--- src/rtl/rle_pkg.sv ---
// Shared types and defaults for the RLE encoder/decoder pair of the EEG path.
package rle_pkg;
    localparam int RLE_DATA_W = 8;
    localparam int RLE_LEN_W  = 8;
    localparam int RLE_MARKER = 0;

    typedef enum logic [1:0] {LIT, LEN, RUN} rle_state_t;
endpackage

--- src/rtl/rle_out_reg.sv ---
// Single-entry valid/ready output register carrying a coefficient and its frame-last flag.
module rle_out_reg #(
    parameter int W = 8
) (
    input  logic         clk,
    input  logic         rst_n,
    input  logic         load,
    input  logic [W-1:0] load_data,
    input  logic         load_last,
    input  logic         out_ready,
    output logic [W-1:0] out_data,
    output logic         out_valid,
    output logic         out_last
);
    // Callers only assert load when the slot is empty or draining this cycle.
    always_ff @(posedge clk) begin
        if (!rst_n) begin
            out_data  <= '0;
            out_valid <= 1'b0;
            out_last  <= 1'b0;
        end else if (load) begin
            out_data  <= load_data;
            out_valid <= 1'b1;
            out_last  <= load_last;
        end else if (out_ready) begin
            out_valid <= 1'b0;
        end
    end
endmodule

--- src/rtl/rle_decoder.sv ---
// Run-length decoder: literals pass through, MARKER + length expands to a zero run.
// Optional sticky protocol-error flag enabled by defining RLE_DEC_ERR_EN.
module rle_decoder
    import rle_pkg::*;
#(
    parameter int DATA_W = RLE_DATA_W,
    parameter int LEN_W  = RLE_LEN_W
) (
    input  logic              clk,
    input  logic              rst_n,
    input  logic [DATA_W-1:0] in_data,
    input  logic              in_valid,
    input  logic              in_last,
    output logic              in_ready,
    output logic [DATA_W-1:0] out_data,
    output logic              out_valid,
    output logic              out_last,
    input  logic              out_ready
`ifdef RLE_DEC_ERR_EN
    ,
    output logic              err
`endif
);
    rle_state_t        state;
    logic [LEN_W-1:0]  cnt;
    logic [LEN_W-1:0]  len;
    logic              run_last;
    logic              in_fire, is_marker, run_step, lit_load, len_load;
    logic              load, load_last;
    logic [DATA_W-1:0] load_data;

    assign len       = in_data[LEN_W-1:0];
    assign is_marker = (in_data == DATA_W'(RLE_MARKER));
    assign in_ready  = (state != RUN) && (!out_valid || out_ready);
    assign in_fire   = in_valid && in_ready;
    assign lit_load  = in_fire && (state == LIT) && !is_marker;
    assign len_load  = in_fire && (state == LEN) && (len != '0);
    assign run_step  = (state == RUN) && (!out_valid || out_ready);
    assign load      = lit_load || len_load || run_step;

    always_comb begin
        load_data = '0;
        load_last = 1'b0;
        if (lit_load) begin
            load_data = in_data;
            load_last = in_last;
        end else if (len_load) begin
            load_last = in_last && (len == LEN_W'(1));
        end else if (run_step) begin
            load_last = run_last && (cnt == LEN_W'(1));
        end
    end

    always_ff @(posedge clk) begin
        if (!rst_n) begin
            state    <= LIT;
            cnt      <= '0;
            run_last <= 1'b0;
        end else begin
            case (state)
                LIT: if (in_fire && is_marker) state <= LEN;
                LEN: if (in_fire) begin
                    // A zero length emits nothing and simply resynchronises on LIT.
                    run_last <= in_last;
                    cnt      <= (len == '0) ? '0 : len - LEN_W'(1);
                    state    <= (len > LEN_W'(1)) ? RUN : LIT;
                end
                RUN: if (run_step) begin
                    cnt <= cnt - LEN_W'(1);
                    if (cnt == LEN_W'(1)) state <= LIT;
                end
                default: state <= LIT;
            endcase
        end
    end

`ifdef RLE_DEC_ERR_EN
    always_ff @(posedge clk) begin
        if (!rst_n) err <= 1'b0;
        else if (in_fire && (((state == LIT) && is_marker && in_last) ||
                             ((state == LEN) && (len == '0))))
            err <= 1'b1;
    end
`endif

    rle_out_reg #(.W(DATA_W)) u_out (
        .clk       (clk),
        .rst_n     (rst_n),
        .load      (load),
        .load_data (load_data),
        .load_last (load_last),
        .out_ready (out_ready),
        .out_data  (out_data),
        .out_valid (out_valid),
        .out_last  (out_last)
    );
endmodule

--- config.mk ---
export PLATFORM = asap7
export DESIGN_NAME = rle_decoder
export DESIGN_NICKNAME = d
export VERILOG_FILES = /design/src/rtl/rle_pkg.sv /design/src/rtl/rle_out_reg.sv /design/src/rtl/rle_decoder.sv
export SDC_FILE = /design/constraint.sdc
export NUM_CORES = 1
export LEC_CHECK = 0
export BUFFER_PORTS_ARGS = -buffer_cell BUFx3_ASAP7_75t_R
export CORE_MARGIN = 2
export CORE_UTILIZATION = 61
export CORNER = BC
export DETAILED_ROUTE_END_ITERATION = 7
export PLACE_DENSITY_LB_ADDON = 0.1
export SLEW_MARGIN = 5
export SYNTH_ARGS = -nofsm -noshare
export SYNTH_HDL_FRONTEND = slang
export SYNTH_SLANG_ARGS = --single-unit
export TNS_END_PERCENT = 50
--- constraint.sdc ---
# times in ps, capacitances in fF
create_clock -name clk -period 291 [get_ports clk]
set_input_delay 29.1 -clock clk [delete_from_list [all_inputs] [get_ports clk]]
set_output_delay 29.1 -clock clk [all_outputs]
set_load 5 [all_outputs]
# Word-level counts from Yosys, hierarchy flattened
# Index checks and enable logic that the tools add are counted.
op_classes:
  addsub: 2
  mul: 0
  div_mod_pow: 0
  n_lt_le_gt_ge: 1
  eq_ne: 9
  shifts: 0
  n_mux: 16
  bitwise_logic: 0
  n_reduce_logical: 23
ops:
  columns: ["operator", "count"]
  rows:
  - ["$mux W8", 4]
  - ["$eq A8 B1 Y1 const B", 2]
  - ["$pmux W8 S2", 1]
  - ["$sub A8 B1 Y8 const B", 2]
  - ["$logic_and A1 B1 Y1", 10]
  - ["$mux W2", 5]
  - ["$gt A8 B1 Y1 const B", 1]
  - ["$logic_not A8 Y1", 1]
  - ["$reduce_bool A8 Y1", 1]
  - ["$ne A2 B2 Y1 const B", 3]
  - ["$pmux W2 S3", 1]
  - ["$mux W1", 5]
  - ["$ne A2 B1 Y1 const B", 2]
  - ["$reduce_and A4 Y1", 1]
  - ["$reduce_bool A2 Y1", 2]
  - ["$logic_or A1 B1 Y1", 3]
  - ["$reduce_and A3 Y1", 1]
  - ["$eq A2 B1 Y1 const B", 1]
  - ["$eq A2 B2 Y1 const B", 1]
  - ["$logic_not A1 Y1", 2]
  - ["$logic_not A2 Y1", 1]
  - ["$reduce_and A2 Y1", 1]
totals:
  ff_bits: 21
  latchBits: 0
  mem_bits_rw: 0
  rom_bits: 0
  inputBits: 13
  output_inout_bits: 11
  wordCells: 57
  mem_count: 0

# Longest topological paths before layout
# Gate-level depths: netlist of run 1.
logic_depth:
  ltp_word: 9
  ltp_mapped: 7
  depth_no_buf: 5

# Hierarchy
# A second synthesis of run 1 with hierarchy kept.
unflattened:
  hier_cells: 173
  hier_area_um2: 20.456
modules_own_cells:
  columns: ["mod", "n_inst", "cells_per_inst", "area_per_inst_um2", "seq_area_each_um2"]
  rows:
  - ["rle_decoder", 1, 121, 13.938, 3.208]
  - ["rle_out_reg", 1, 52, 6.517, 2.916]

# Worst setup path before layout of run 1
# Ideal clock, no wire load.
synth_path:
  path_type: "register to register"
  from: "reg state[0]"
  to: "reg cnt[4]"
  setup_time_ps: 15.3
  arrival_time_ps: 165.2
  t_required_ps: 275.7
  setup_slack_ps: 110.4
  stages_incl_launch_ff: 8
  n_path_buf: 2
  synth_period_minus_slack_ps: 180.6
  path_cell_list: "DFFHQNx1 -> BUFx2 -> INVx2 -> AND3x1 -> OA21x2 -> BUFx2 -> AND2x2 -> AO33x2"
synth_between:
  elab_chain_cells: 5
  elab_cells_between_ends: 11
  classes_between: "eq/ne (5); mux (1); reduce/logical (5)"
synth_lines:
  columns: ["element", "line", "text"]
  rows:
  - ["start, declared", "rle_decoder.sv:24", "rle_state_t state;"]
  - ["start signal, assigned", "rle_decoder.sv:66", "state <= (len > LEN_W'(1)) ? RUN : LIT;"]
  - ["$ne A2 B2 Y1", "rle_decoder.sv:34", "assign in_ready = (state != RUN) && (!out_valid || out_ready);"]
  - ["$logic_and A1 B1 Y1", "rle_decoder.sv:34", null]
  - ["$logic_and A1 B1 Y1", "rle_decoder.sv:35", "assign in_fire = in_valid && in_ready;"]
  - ["$ne A2 B2 Y1 (no source line)", null, null]
  - ["$reduce_and A3 Y1 (no source line)", null, null]
  - ["end signal, assigned", "rle_decoder.sv:65", "cnt <= (len == '0) ? '0 : len - LEN_W'(1);"]
  - ["end signal, assigned", "rle_decoder.sv:69", "cnt <= cnt - LEN_W'(1);"]
  - ["end, declared", "rle_decoder.sv:25", "logic [LEN_W-1:0] cnt;"]
# Several ways; a longest one is shown, not always the timed one.
# A chain may end at the register's enable or synchronous reset.

# Worst setup path after layout of run 1
layout_path:
  from: "reg state[1]"
  to: "out in_ready"
layout_between:
  elab_chain_cells: 2
layout_lines:
  columns: ["element", "line", "text"]
  rows:
  - ["$ne A2 B2 Y1", "rle_decoder.sv:34", null]
  - ["$logic_and A1 B1 Y1", "rle_decoder.sv:34", null]
  - ["end, declared", "rle_decoder.sv:14", "output logic in_ready,"]
# Every way passes these cells.

==> results_dict.tcl, run 1 <==
set metrics [dict create \
    fmax_ghz 4.646 \
    h-tree-depth 1 \
    drive_gt1_frac 0.3936 \
    ys.warnings.count 1 \
    die_area_um2 93.30 \
    slew_headroom 0.7790 \
    startpoint_type "flop" \
    drt_iter0_markers 35 \
    numCtsBuffers 3 \
    nets 202 \
    max_slew.worst_pin.slew_ps 70.72 \
    maxCapViolations 0 \
    synthCells 169 \
    clock_path_buffers 2 \
    cp.arrival_ps 186 \
    initial_core_util 0.6505 \
    status "completed" \
    synthTopCellsByArea "DFFHQNx1 (31%), OA21x2 (8.9%), AND2x2 (6.3%)" \
    cpPeakStageDelay_ps 63 \
    final_cells 228 \
    drt-total-wl_um 389 \
    place_inst 224 \
    clk_pin_slew_worst_paths_ps 29 \
    die_y_um 9.659 \
    r2r-end "u_out.out_data[0]" \
    tns_ps 0 \
    period_share 0.7397 \
    insertedDiodeCount 0 \
    finClkSkew_ps 2.849 \
    setup_viol 0 \
    dr.pass1.iters 2 \
    min_period_ps 215.3 \
    via_count 1503 \
    io_buffer_count 23 \
    slew_viol_final 0 \
    reg2reg_from "state[1]" \
    critPathMaxFanout 10 \
    dp_hpwl_um 303.5 \
    path_class "reg -> out" \
    post_synth.cell_area_avg_um2 0.1156 \
    hold-path-endpoint "run_last" \
    std_cell_rows 20 \
    critPathTopFamily "flip-flops" \
    rsz0062_at_grt "no" \
    crit_required_ps 262 \
    synth.distinct_cells 30 \
    synth_largest_area_cell "DFFHQNx1" \
    coreArea_um2 30.03 \
    cts-root-buf "BUFx2" \
    path_cells "INVx1, NAND2x1, NAND2x1, INVx1, BUFx3" \
    rr_worst_depth 5 \
    via_per_inst 6.592 \
    multi_input_area_um2 11.61 \
    fillCellCount 179 \
    grt_first_pass_wirelength_um 654 \
    drcViolationCount 0 \
    crit_cells 5 \
    syn_to_final_growth_pct 14.78 \
    p_per_area_nw_per_um2 10400 \
    ant_nets 0 \
    seq_area_frac_synth 0.3134 \
    p_leak_nw 14.91 \
    hp-start "in_last" \
    seq_area_um2 6.124 \
    fp.dieW_um 9.659 \
    holdCritPathClass "in -> reg" \
    cts.sinks 21 \
    ys_top_cells_by_count "INVx1 (23), DFFHQNx1 (21), OA21x2 (17), AND2x2 (14), NOR2x1 (13)" \
    critPathSlowestCell "DFFHQNx1" \
    postLayoutCoreUtil 0.7466 \
    routabilityCongestion 0.5114 \
    cts_resized 0 \
    synth_most_common_cell "INVx1" \
    grt_pass1_vias 1421 \
    cts_tree "done" \
    clk_latency_ps 35 \
    holdPathStages 2 \
    cts_hold_repair.buffers 0 \
    netlist_area_um2 19.54 \
    grt_max_degree 25 \
    yosys.area.top_type_share 0.3134 \
    io_pins 24 \
    synth_seq_cells 21 \
    gr-usage-all-layers 0.05338 \
    gr-total-overflow 0 \
    critPathCaptureType "primary output" \
    crit_buf_inv 3 \
    hold_viol_final 0 \
    cts_setup_buffers 0 \
    wire_per_inst_um 1.706 \
    irDropWorstVdd_mv 4.950 \
    ff2ff_setup_slack_ps 87 \
    synthArstFlopShare 0 \
    synth_ff_type "DFFHQNx1" \
    synth_nets 182 \
]
[report_power, final]
| part | internal (mW) | total (mW) | switching, mW |
|---|---|---|---|
| sequential | 0.112 | 0.114 | 0.00243 |
| clock | 0.0373 | 0.0729 | 0.0356 |
| combinational | 0.0218 | 0.0459 | 0.0241 |
| total | 0.171 | 0.233 | 0.0621 |
[metrics by stage]
step | setup WS, ps | power (mW) | hold slack (ps) | area, µm²
finish | 75.75 | 0.2333 | 11.60 | 22.42
CTS | 76.83 | 0.2331 | 11.46 | 22.42
global placement | 75.48 | 0.1643 | 49.34 | 21.97
detailed placement | 72.17 | 0.1647 | 50.89 | 21.97
global route | 68.11 | 0.2389 | 10.75 | 22.42
floorplan | 110.4 | 0.1502 | 40.18 | 19.54
[layout by cell type (no fill, tap or decap), types with 2 or more instances in the layout]
cell type / n
NOR2x1: 13
OAI21x1: 3
XNOR2x2: 2
AO21x1: 7
OR2x2: 3
AND4x1: 5
OR3x1: 8
AO32x1: 2
AND2x2: 14
OR5x1: 2
AND3x1: 9
OA21x2: 17
AOI21x1: 3
OA211x2: 7
DFFHQNx1: 21
BUFx3: 23
AND5x1: 2
INVx1: 23
BUFx2: 3
NAND2x1: 11
[layer usage]
metal,vias up,routed length [µm],global-route usage
M2,794,155,0.1223
M4,18,38,0.02101
M3,75,185,0.1027
M7,-,0,0
M1,616,-,-
M5,0,10,0.01268
M6,0,0,0
[how the worst max path moves through the flow]
stage | startpoint | endpoint | slack, ps
after floorplan | state[0] | cnt[4] | 110
after global placement | in_data[0] | u_out.out_data[2] | 75
after detailed placement | in_data[0] | u_out.out_data[6] | 72
after CTS | state[1] | in_ready | 77
after global routing | state[1] | in_ready | 68
final | state[1] | in_ready | 76
[state kept, by name, summed over array words and instances, names as in the netlist]
signal	count
cnt	8
u_out.out_data	8
state	2
run_last	1
u_out.out_last	1
u_out.out_valid	1
[area by class of cell]
| cell class | instances | share of cell area |
|---|---|---|
| multi-input combinational | 116 | 0.5176 |
| sequential | 21 | 0.2731 |
| timing repair buffer | 23 | 0.08973 |
| tap | 40 | 0.05202 |
| inverter | 24 | 0.04746 |
| clock buffer | 4 | 0.02016 |
[logic make-up (layout without fill, tap and decap cells)]
group / after synthesis / after routing / synth area share
simple gates: 70 / 70 / 0.3284
compound gates: 43 / 43 / 0.2410
buf+inv: 32 / 51 / 0.09254
flops: 21 / 21 / 0.3134
xor+xnor: 3 / 3 / 0.02463
(Power assumes the default switching activity.)
==> inputs of run 2 (changes only) <==
--- a/config.mk
+++ b/config.mk
@@ -5,9 +5,10 @@
 export SDC_FILE = /design/constraint.sdc
 export NUM_CORES = 1
 export LEC_CHECK = 0
+export ABC_AREA = 1
 export BUFFER_PORTS_ARGS = -buffer_cell BUFx3_ASAP7_75t_R
 export CORE_MARGIN = 2
-export CORE_UTILIZATION = 61
+export CORE_UTILIZATION = 58
 export CORNER = BC
 export DETAILED_ROUTE_END_ITERATION = 7
 export PLACE_DENSITY_LB_ADDON = 0.1
==> constraint.sdc (replaced) <==
# times in ps, capacitances in fF
create_clock -name clk -period 215 [get_ports clk]
set_input_delay 21.5 -clock clk [delete_from_list [all_inputs] [get_ports clk]]
set_output_delay 21.5 -clock clk [all_outputs]
set_load 5 [all_outputs]
==> run 2 against run 1 <==
Core utilization decreased by 3.1 points. Wire length increased by 13%. Clock skew increased by 0.072 ps. Clock power about the same. Combinational power increased by 61%. Register-to-register slack got worse by 64 ps. Final cell count increased by 19%. Synthesized cell count increased by 20%. Area after synthesis increased by 18%. Sequential share of layout area decreased by 4.1 points. Final area increased by 18%. Critical path depth decreased by 1. Largest cell class unchanged.
==> results_dict.tcl, run 2 <==
set metrics [dict create \
    synthTopCellsByArea "DFFHQNx1 (27%), NAND2x1 (14%), AOI21x1 (11%)" \
    yosys.area_share.simple 0.3694 \
    insertedDiodeCount 0 \
    ys_top_cells_by_count "NAND2x1 (36), INVx1 (33), NOR2x1 (23), AOI21x1 (22), DFFHQNx1 (21)" \
    wire_per_inst_um 1.610 \
    syn_to_final_growth_pct 14.48 \
    coreArea_um2 36.89 \
    cts_hold_repair.buffers 0 \
    gr-usage-all-layers 0.05136 \
    final_cells 272 \
    synthCells 202 \
    cts_tree "done" \
    irDropWorstVdd_mv 3.986 \
    tns_ps 0 \
    dr.pass1.iters 2 \
    h-tree-depth 1 \
    cp.arrival_ps 175 \
    drive_gt1_frac 0.2807 \
    via_per_inst 5.989 \
    path_cells "BUFx3, NOR2x2, NOR2x1, BUFx3" \
    finClkSkew_ps 2.921 \
    critPathSlowestCell "DFFHQNx1" \
    synth_most_common_cell "NAND2x1" \
    synth-adder-area-share 0 \
    setup_viol 0 \
    status "completed" \
    seq_area_frac_synth 0.2657 \
    p_leak_nw 17.04 \
    initial_core_util 0.6249 \
    min_period_ps 196.9 \
    holdCritPathClass "in -> reg" \
    clock_path_buffers 2 \
    ant_nets 0 \
    max_slew.worst_pin.slew_ps 107.9 \
    critPathMaxFanout 8 \
    synth.distinct_cells 28 \
    grt_pass1_vias 1623 \
    synth_compound_area_frac 0.2353 \
    drt_iter0_markers 44 \
    std_cell_rows 22 \
    synth_comb_area_leader "simple AND/OR/NAND/NOR gates" \
    synthArstFlopShare 0 \
    netlist_area_um2 23.05 \
    synth_xor_area_frac 0.03479 \
    crit_required_ps 194 \
    startpoint_type "flop" \
    synth_nets 215 \
    numCtsBuffers 3 \
    largestRegisters "cnt (8), u_out.out_data (8), state (2)" \
    rsz0062_at_grt "no" \
    cts.sinks 21 \
    p_per_area_nw_per_um2 11380 \
    cts_setup_buffers 0 \
    yosys.area.top_type_share 0.2657 \
    die_area_um2 106.2 \
    cts_resized 0 \
    cpPeakStageDelay_ps 51 \
    ys.warnings.count 1 \
    synth_largest_area_cell "DFFHQNx1" \
    fillCellCount 202 \
    drcViolationCount 0 \
    final_cell_mix "NAND2x1 (36), INVx1 (33), BUFx3 (25)" \
    routabilityCongestion 0.5257 \
    via_count 1629 \
    layout_commonest_cell "NAND2x1" \
    io_pins 24 \
    grt_max_degree 13 \
    grt_first_pass_wirelength_um 723 \
    post_synth.cell_area_avg_um2 0.1141 \
    cts-root-buf "BUFx2" \
    place_inst 268 \
    nets 242 \
    ff2ff_setup_slack_ps 23 \
    io_buffer_count 23 \
    drt-total-wl_um 438 \
    slew_viol_final 0 \
    synth_ff_type "DFFHQNx1" \
    gr-total-overflow 0 \
    dp_hpwl_um 369.9 \
    fmax_ghz 5.079 \
    clk_pin_slew_worst_paths_ps 27 \
    fp.dieW_um 10.30 \
    die_y_um 10.30 \
    critPathCaptureType "primary output" \
    hold_viol_final 0 \
    path_class "reg -> out" \
    maxCapViolations 0 \
    postLayoutCoreUtil 0.7154 \
    clk_latency_ps 36 \
    period_share 0.9158 \
    path_common_cell "BUFx3" \
    synth_seq_cells 21 \
    slew_headroom 0.6630 \
]
[run 2: changes by cell type in the layout (fill, tap and decap cells not counted), moves of 7 or more]
| cell | previous run | this run |
|---|---|---|
| NAND2x1 | 11 | 36 |
| AND2x2 | 14 | 6 |
| OR3x1 | 8 | 0 |
| OA211x2 | 7 | 0 |
| OAI21x1 | 3 | 10 |
| OA21x2 | 17 | 10 |
| NOR2x1 | 13 | 23 |
| AOI21x1 | 3 | 22 |
| INVx1 | 23 | 33 |
[run 2: cell families (layout without fill, tap and decap cells)]
group	Yosys count	count (layout)
xor gates and xnor gates	5	5
DFF	21	21
AOI/OAI and AO/OA	49	49
and+or+nand+nor	87	87
buffers and inverters	40	66
[run 2: worst max-delay path: cells and delay by family (launching register included)]
family        cells  cell delay [ps]
buf+inv           2               46
flops             1               51
simple gates      2               41
[run 2: cell type report]
| class | instances | area [µm²] | area share |
|---|---|---|---|
| well taps | 44 | 1.283 | 0.04862 |
| repair buffers | 25 | 2.187 | 0.08287 |
| flip-flops and latches | 21 | 6.124 | 0.2320 |
| inverters | 37 | 1.764 | 0.06685 |
| multi-input cells | 141 | 14.74 | 0.5586 |
| clock buffers | 4 | 0.2916 | 0.01105 |
[run 2: power by group]
group          internal, mW  switching (mW)
logic                0.0299          0.0439
clock network        0.0250          0.0481
registers             0.152         0.00189
[run 2: routing by layer]
metal / routed length, µm / GRT usage
M2: 159 / 0.1035
M3: 233 / 0.1096
M4: 25 / 0.01337
M5: 19 / 0.02061
M6: 0 / 0
M7: 0 / 0
[run 2: final timing paths]
path | cells after the start | from | to
hold reg to reg | 3 | u_out.out_data[4] | u_out.out_data[4]
hold / removal | 3 | in_data[3] | u_out.out_data[3]
setup reg to reg | 7 | state[0] | cnt[1]
setup / recovery | 4 | state[1] | in_ready
[run 2: stage by stage]
step / power [mW] / setup slack, ps / hold WS [ps] / cell area, µm²
after floorplan: 0.2117 / 26.69 / 26.73 / 23.05
after global placement: 0.2325 / 33.43 / 41.71 / 26.10
after detailed placement: 0.2335 / 30.56 / 42.13 / 26.10
after CTS: 0.3022 / 17.64 / 1.080 / 26.39
after global routing: 0.3085 / 12.45 / 0.6722 / 26.39
final: 0.3004 / 18.11 / 1.868 / 26.39
==> inputs of run 3 (changes only) <==
--- a/config.mk
+++ b/config.mk
@@ -6,11 +6,11 @@
 export NUM_CORES = 1
 export LEC_CHECK = 0
 export ABC_AREA = 1
-export BUFFER_PORTS_ARGS = -buffer_cell BUFx3_ASAP7_75t_R
 export CORE_MARGIN = 2
-export CORE_UTILIZATION = 58
+export CORE_UTILIZATION = 63
 export CORNER = BC
 export DETAILED_ROUTE_END_ITERATION = 7
+export DONT_BUFFER_PORTS = 1
 export PLACE_DENSITY_LB_ADDON = 0.1
 export SLEW_MARGIN = 5
 export SYNTH_ARGS = -nofsm -noshare
==> run 3 against run 2 <==
Clock power barely moved. Critical path depth unchanged. Maximum frequency grew 1.9%. Clock-buffer cell count unchanged. Die area is 4.9% lower. Sequential cell count stayed put. Combinational power fell by 16%. First-iteration DRC count decreased by 48%.
==> results_dict.tcl, run 3 (synthesized netlist as in run 2, its figures left out) <==
set metrics [dict create \
    status "completed" \
    switching_share 0.3078 \
    setup_slack_ps 21.77 \
    cp.arrival_ps 172 \
    path_class "reg -> out" \
    layout_commonest_cell "NAND2x1" \
    hold_viol_final 0 \
    min_period_ps 193.2 \
    cts_tree "done" \
    cts.sinks 21 \
    dr.pass1.iters 2 \
    fp.dieW_um 10.05 \
    die_area_um2 101.0 \
    fmax_ghz 5.175 \
    rsz0062_at_grt "no" \
    clock_path_buffers 2 \
    p_int_uw 199.7 \
    crit_required_ps 194 \
    critPathCaptureType "primary output" \
    final_cell_mix "NAND2x1 (36), INVx1 (33), NOR2x1 (23)" \
    finalInstanceArea_um2 25.37 \
    wire_per_inst_um 1.644 \
    gr-total-overflow 0 \
    slew_viol_final 0 \
    path_common_cell "BUFx3" \
    h-tree-depth 1 \
    via_count 1614 \
    drt_iter0_markers 23 \
    seqPwrFrac 0.532 \
    grt_max_degree 13 \
    p_per_area_nw_per_um2 11370 \
    coreArea_um2 33.99 \
    critPathSlowestCell "DFFHQNx1" \
    path_cells "BUFx3, NOR2x2, NOR2x1, BUFx3" \
    tns_ps 0 \
    ant_nets 0 \
    grt_first_pass_wirelength_um 709 \
    insertedDiodeCount 0 \
    place_area_um2 24.20 \
    drive_gt1_frac 0.2511 \
    irDropWorstVdd_mv 3.862 \
    slew_headroom 0.6729 \
    drcViolationCount 0 \
    cpPeakStageDelay_ps 51 \
    place_inst 245 \
    holdCritPathClass "in -> reg" \
    maxCapViolations 0 \
    p_switching_uw 88.77 \
    std_cell_rows 21 \
    postLayoutCoreUtil 0.7465 \
    initial_core_util 0.6782 \
    holdWs_ps 0.3013 \
    p_clk_frac 0.253 \
    dp_hpwl_um 352.4 \
    cts_setup_buffers 0 \
    period_share 0.8988 \
    max_slew.worst_pin.slew_ps 104.7 \
    p_leak_nw 16.14 \
    setup_viol 0 \
    final_cells 261 \
    startpoint_type "flop" \
    io_buffer_count 0 \
    numCtsBuffers 3 \
    routabilityCongestion 0.5076 \
    nets 233 \
    p_total_uw 288.4 \
    grt_pass1_vias 1545 \
    largestRegisters "cnt (8), u_out.out_data (8), state (2)" \
    io_pins 24 \
    fillCellCount 181 \
    clk_pin_slew_worst_paths_ps 28 \
    preCtsSetupSlack_ps 29.91 \
    comb_power_share 0.215 \
    gr-usage-all-layers 0.05370 \
    critPathMaxFanout 8 \
    syn_to_final_growth_pct 10.06 \
    drt-total-wl_um 429 \
    die_y_um 10.05 \
    clk_latency_ps 35 \
    via_per_inst 6.184 \
    cts-root-buf "BUFx2" \
    finClkSkew_ps 2.561 \
]
==> run 3: changes by cell type in the layout (fill, tap and decap cells not counted), sizes merged <==
cell  delta
BUF      -9
==> run 3: final timing paths <==
kind                                      start                end  slack (ps)  depth (start not counted)
worst min register to register         run_last           run_last          50                          2
worst max-delay path                   state[1]           in_ready          22                          4
worst min-delay path                 in_data[3]  u_out.out_data[3]         0.3                          3
worst max register to register  u_out.out_valid             cnt[1]          31                          6
==> run 3: routing by layer <==
layer  GRT usage  vias up  routed length, µm
M6             0        0                  0
M4       0.01781       17                 34
M3        0.1194       76                223
M1             -      666                  -
M5       0.01541        0                 19
M7             0        -                  0
M2        0.1055      855                152
==> run 3: final cells by class <==
class / instances / area [µm²] / area share
timing repair buffer: 16 / 1.225 / 0.04828
clock buffer: 4 / 0.2916 / 0.01149
tap: 42 / 1.225 / 0.04828
inverter: 37 / 1.764 / 0.06954
multi-input combinational: 141 / 14.74 / 0.5810
sequential: 21 / 6.124 / 0.2414
==> run 3: power groups by stage <==
stage               registers (mW)  clock network (mW)  logic [mW]
floorplan                    0.159                   0      0.0527
global placement             0.159                   0      0.0543
detailed placement           0.159                   0      0.0549
CTS                          0.153              0.0726      0.0620
global route                 0.154              0.0779      0.0648
finish                       0.153              0.0731      0.0620
==> run 3: worst max-delay path, delay by kind of cell, from the launching register on <==
family                 cells  cell delay (ps)
flip-flops                 1               51
buffers and inverters      2               45
AND/OR/NAND/NOR            2               39
==> run 3: timing repair <==
| action | CTS | global route |
|---|---|---|
| hold buffers | 11 | 1 |
| resized for setup | 0 | 0 |
| endpoints found under the hold margin | 16 | 1 |
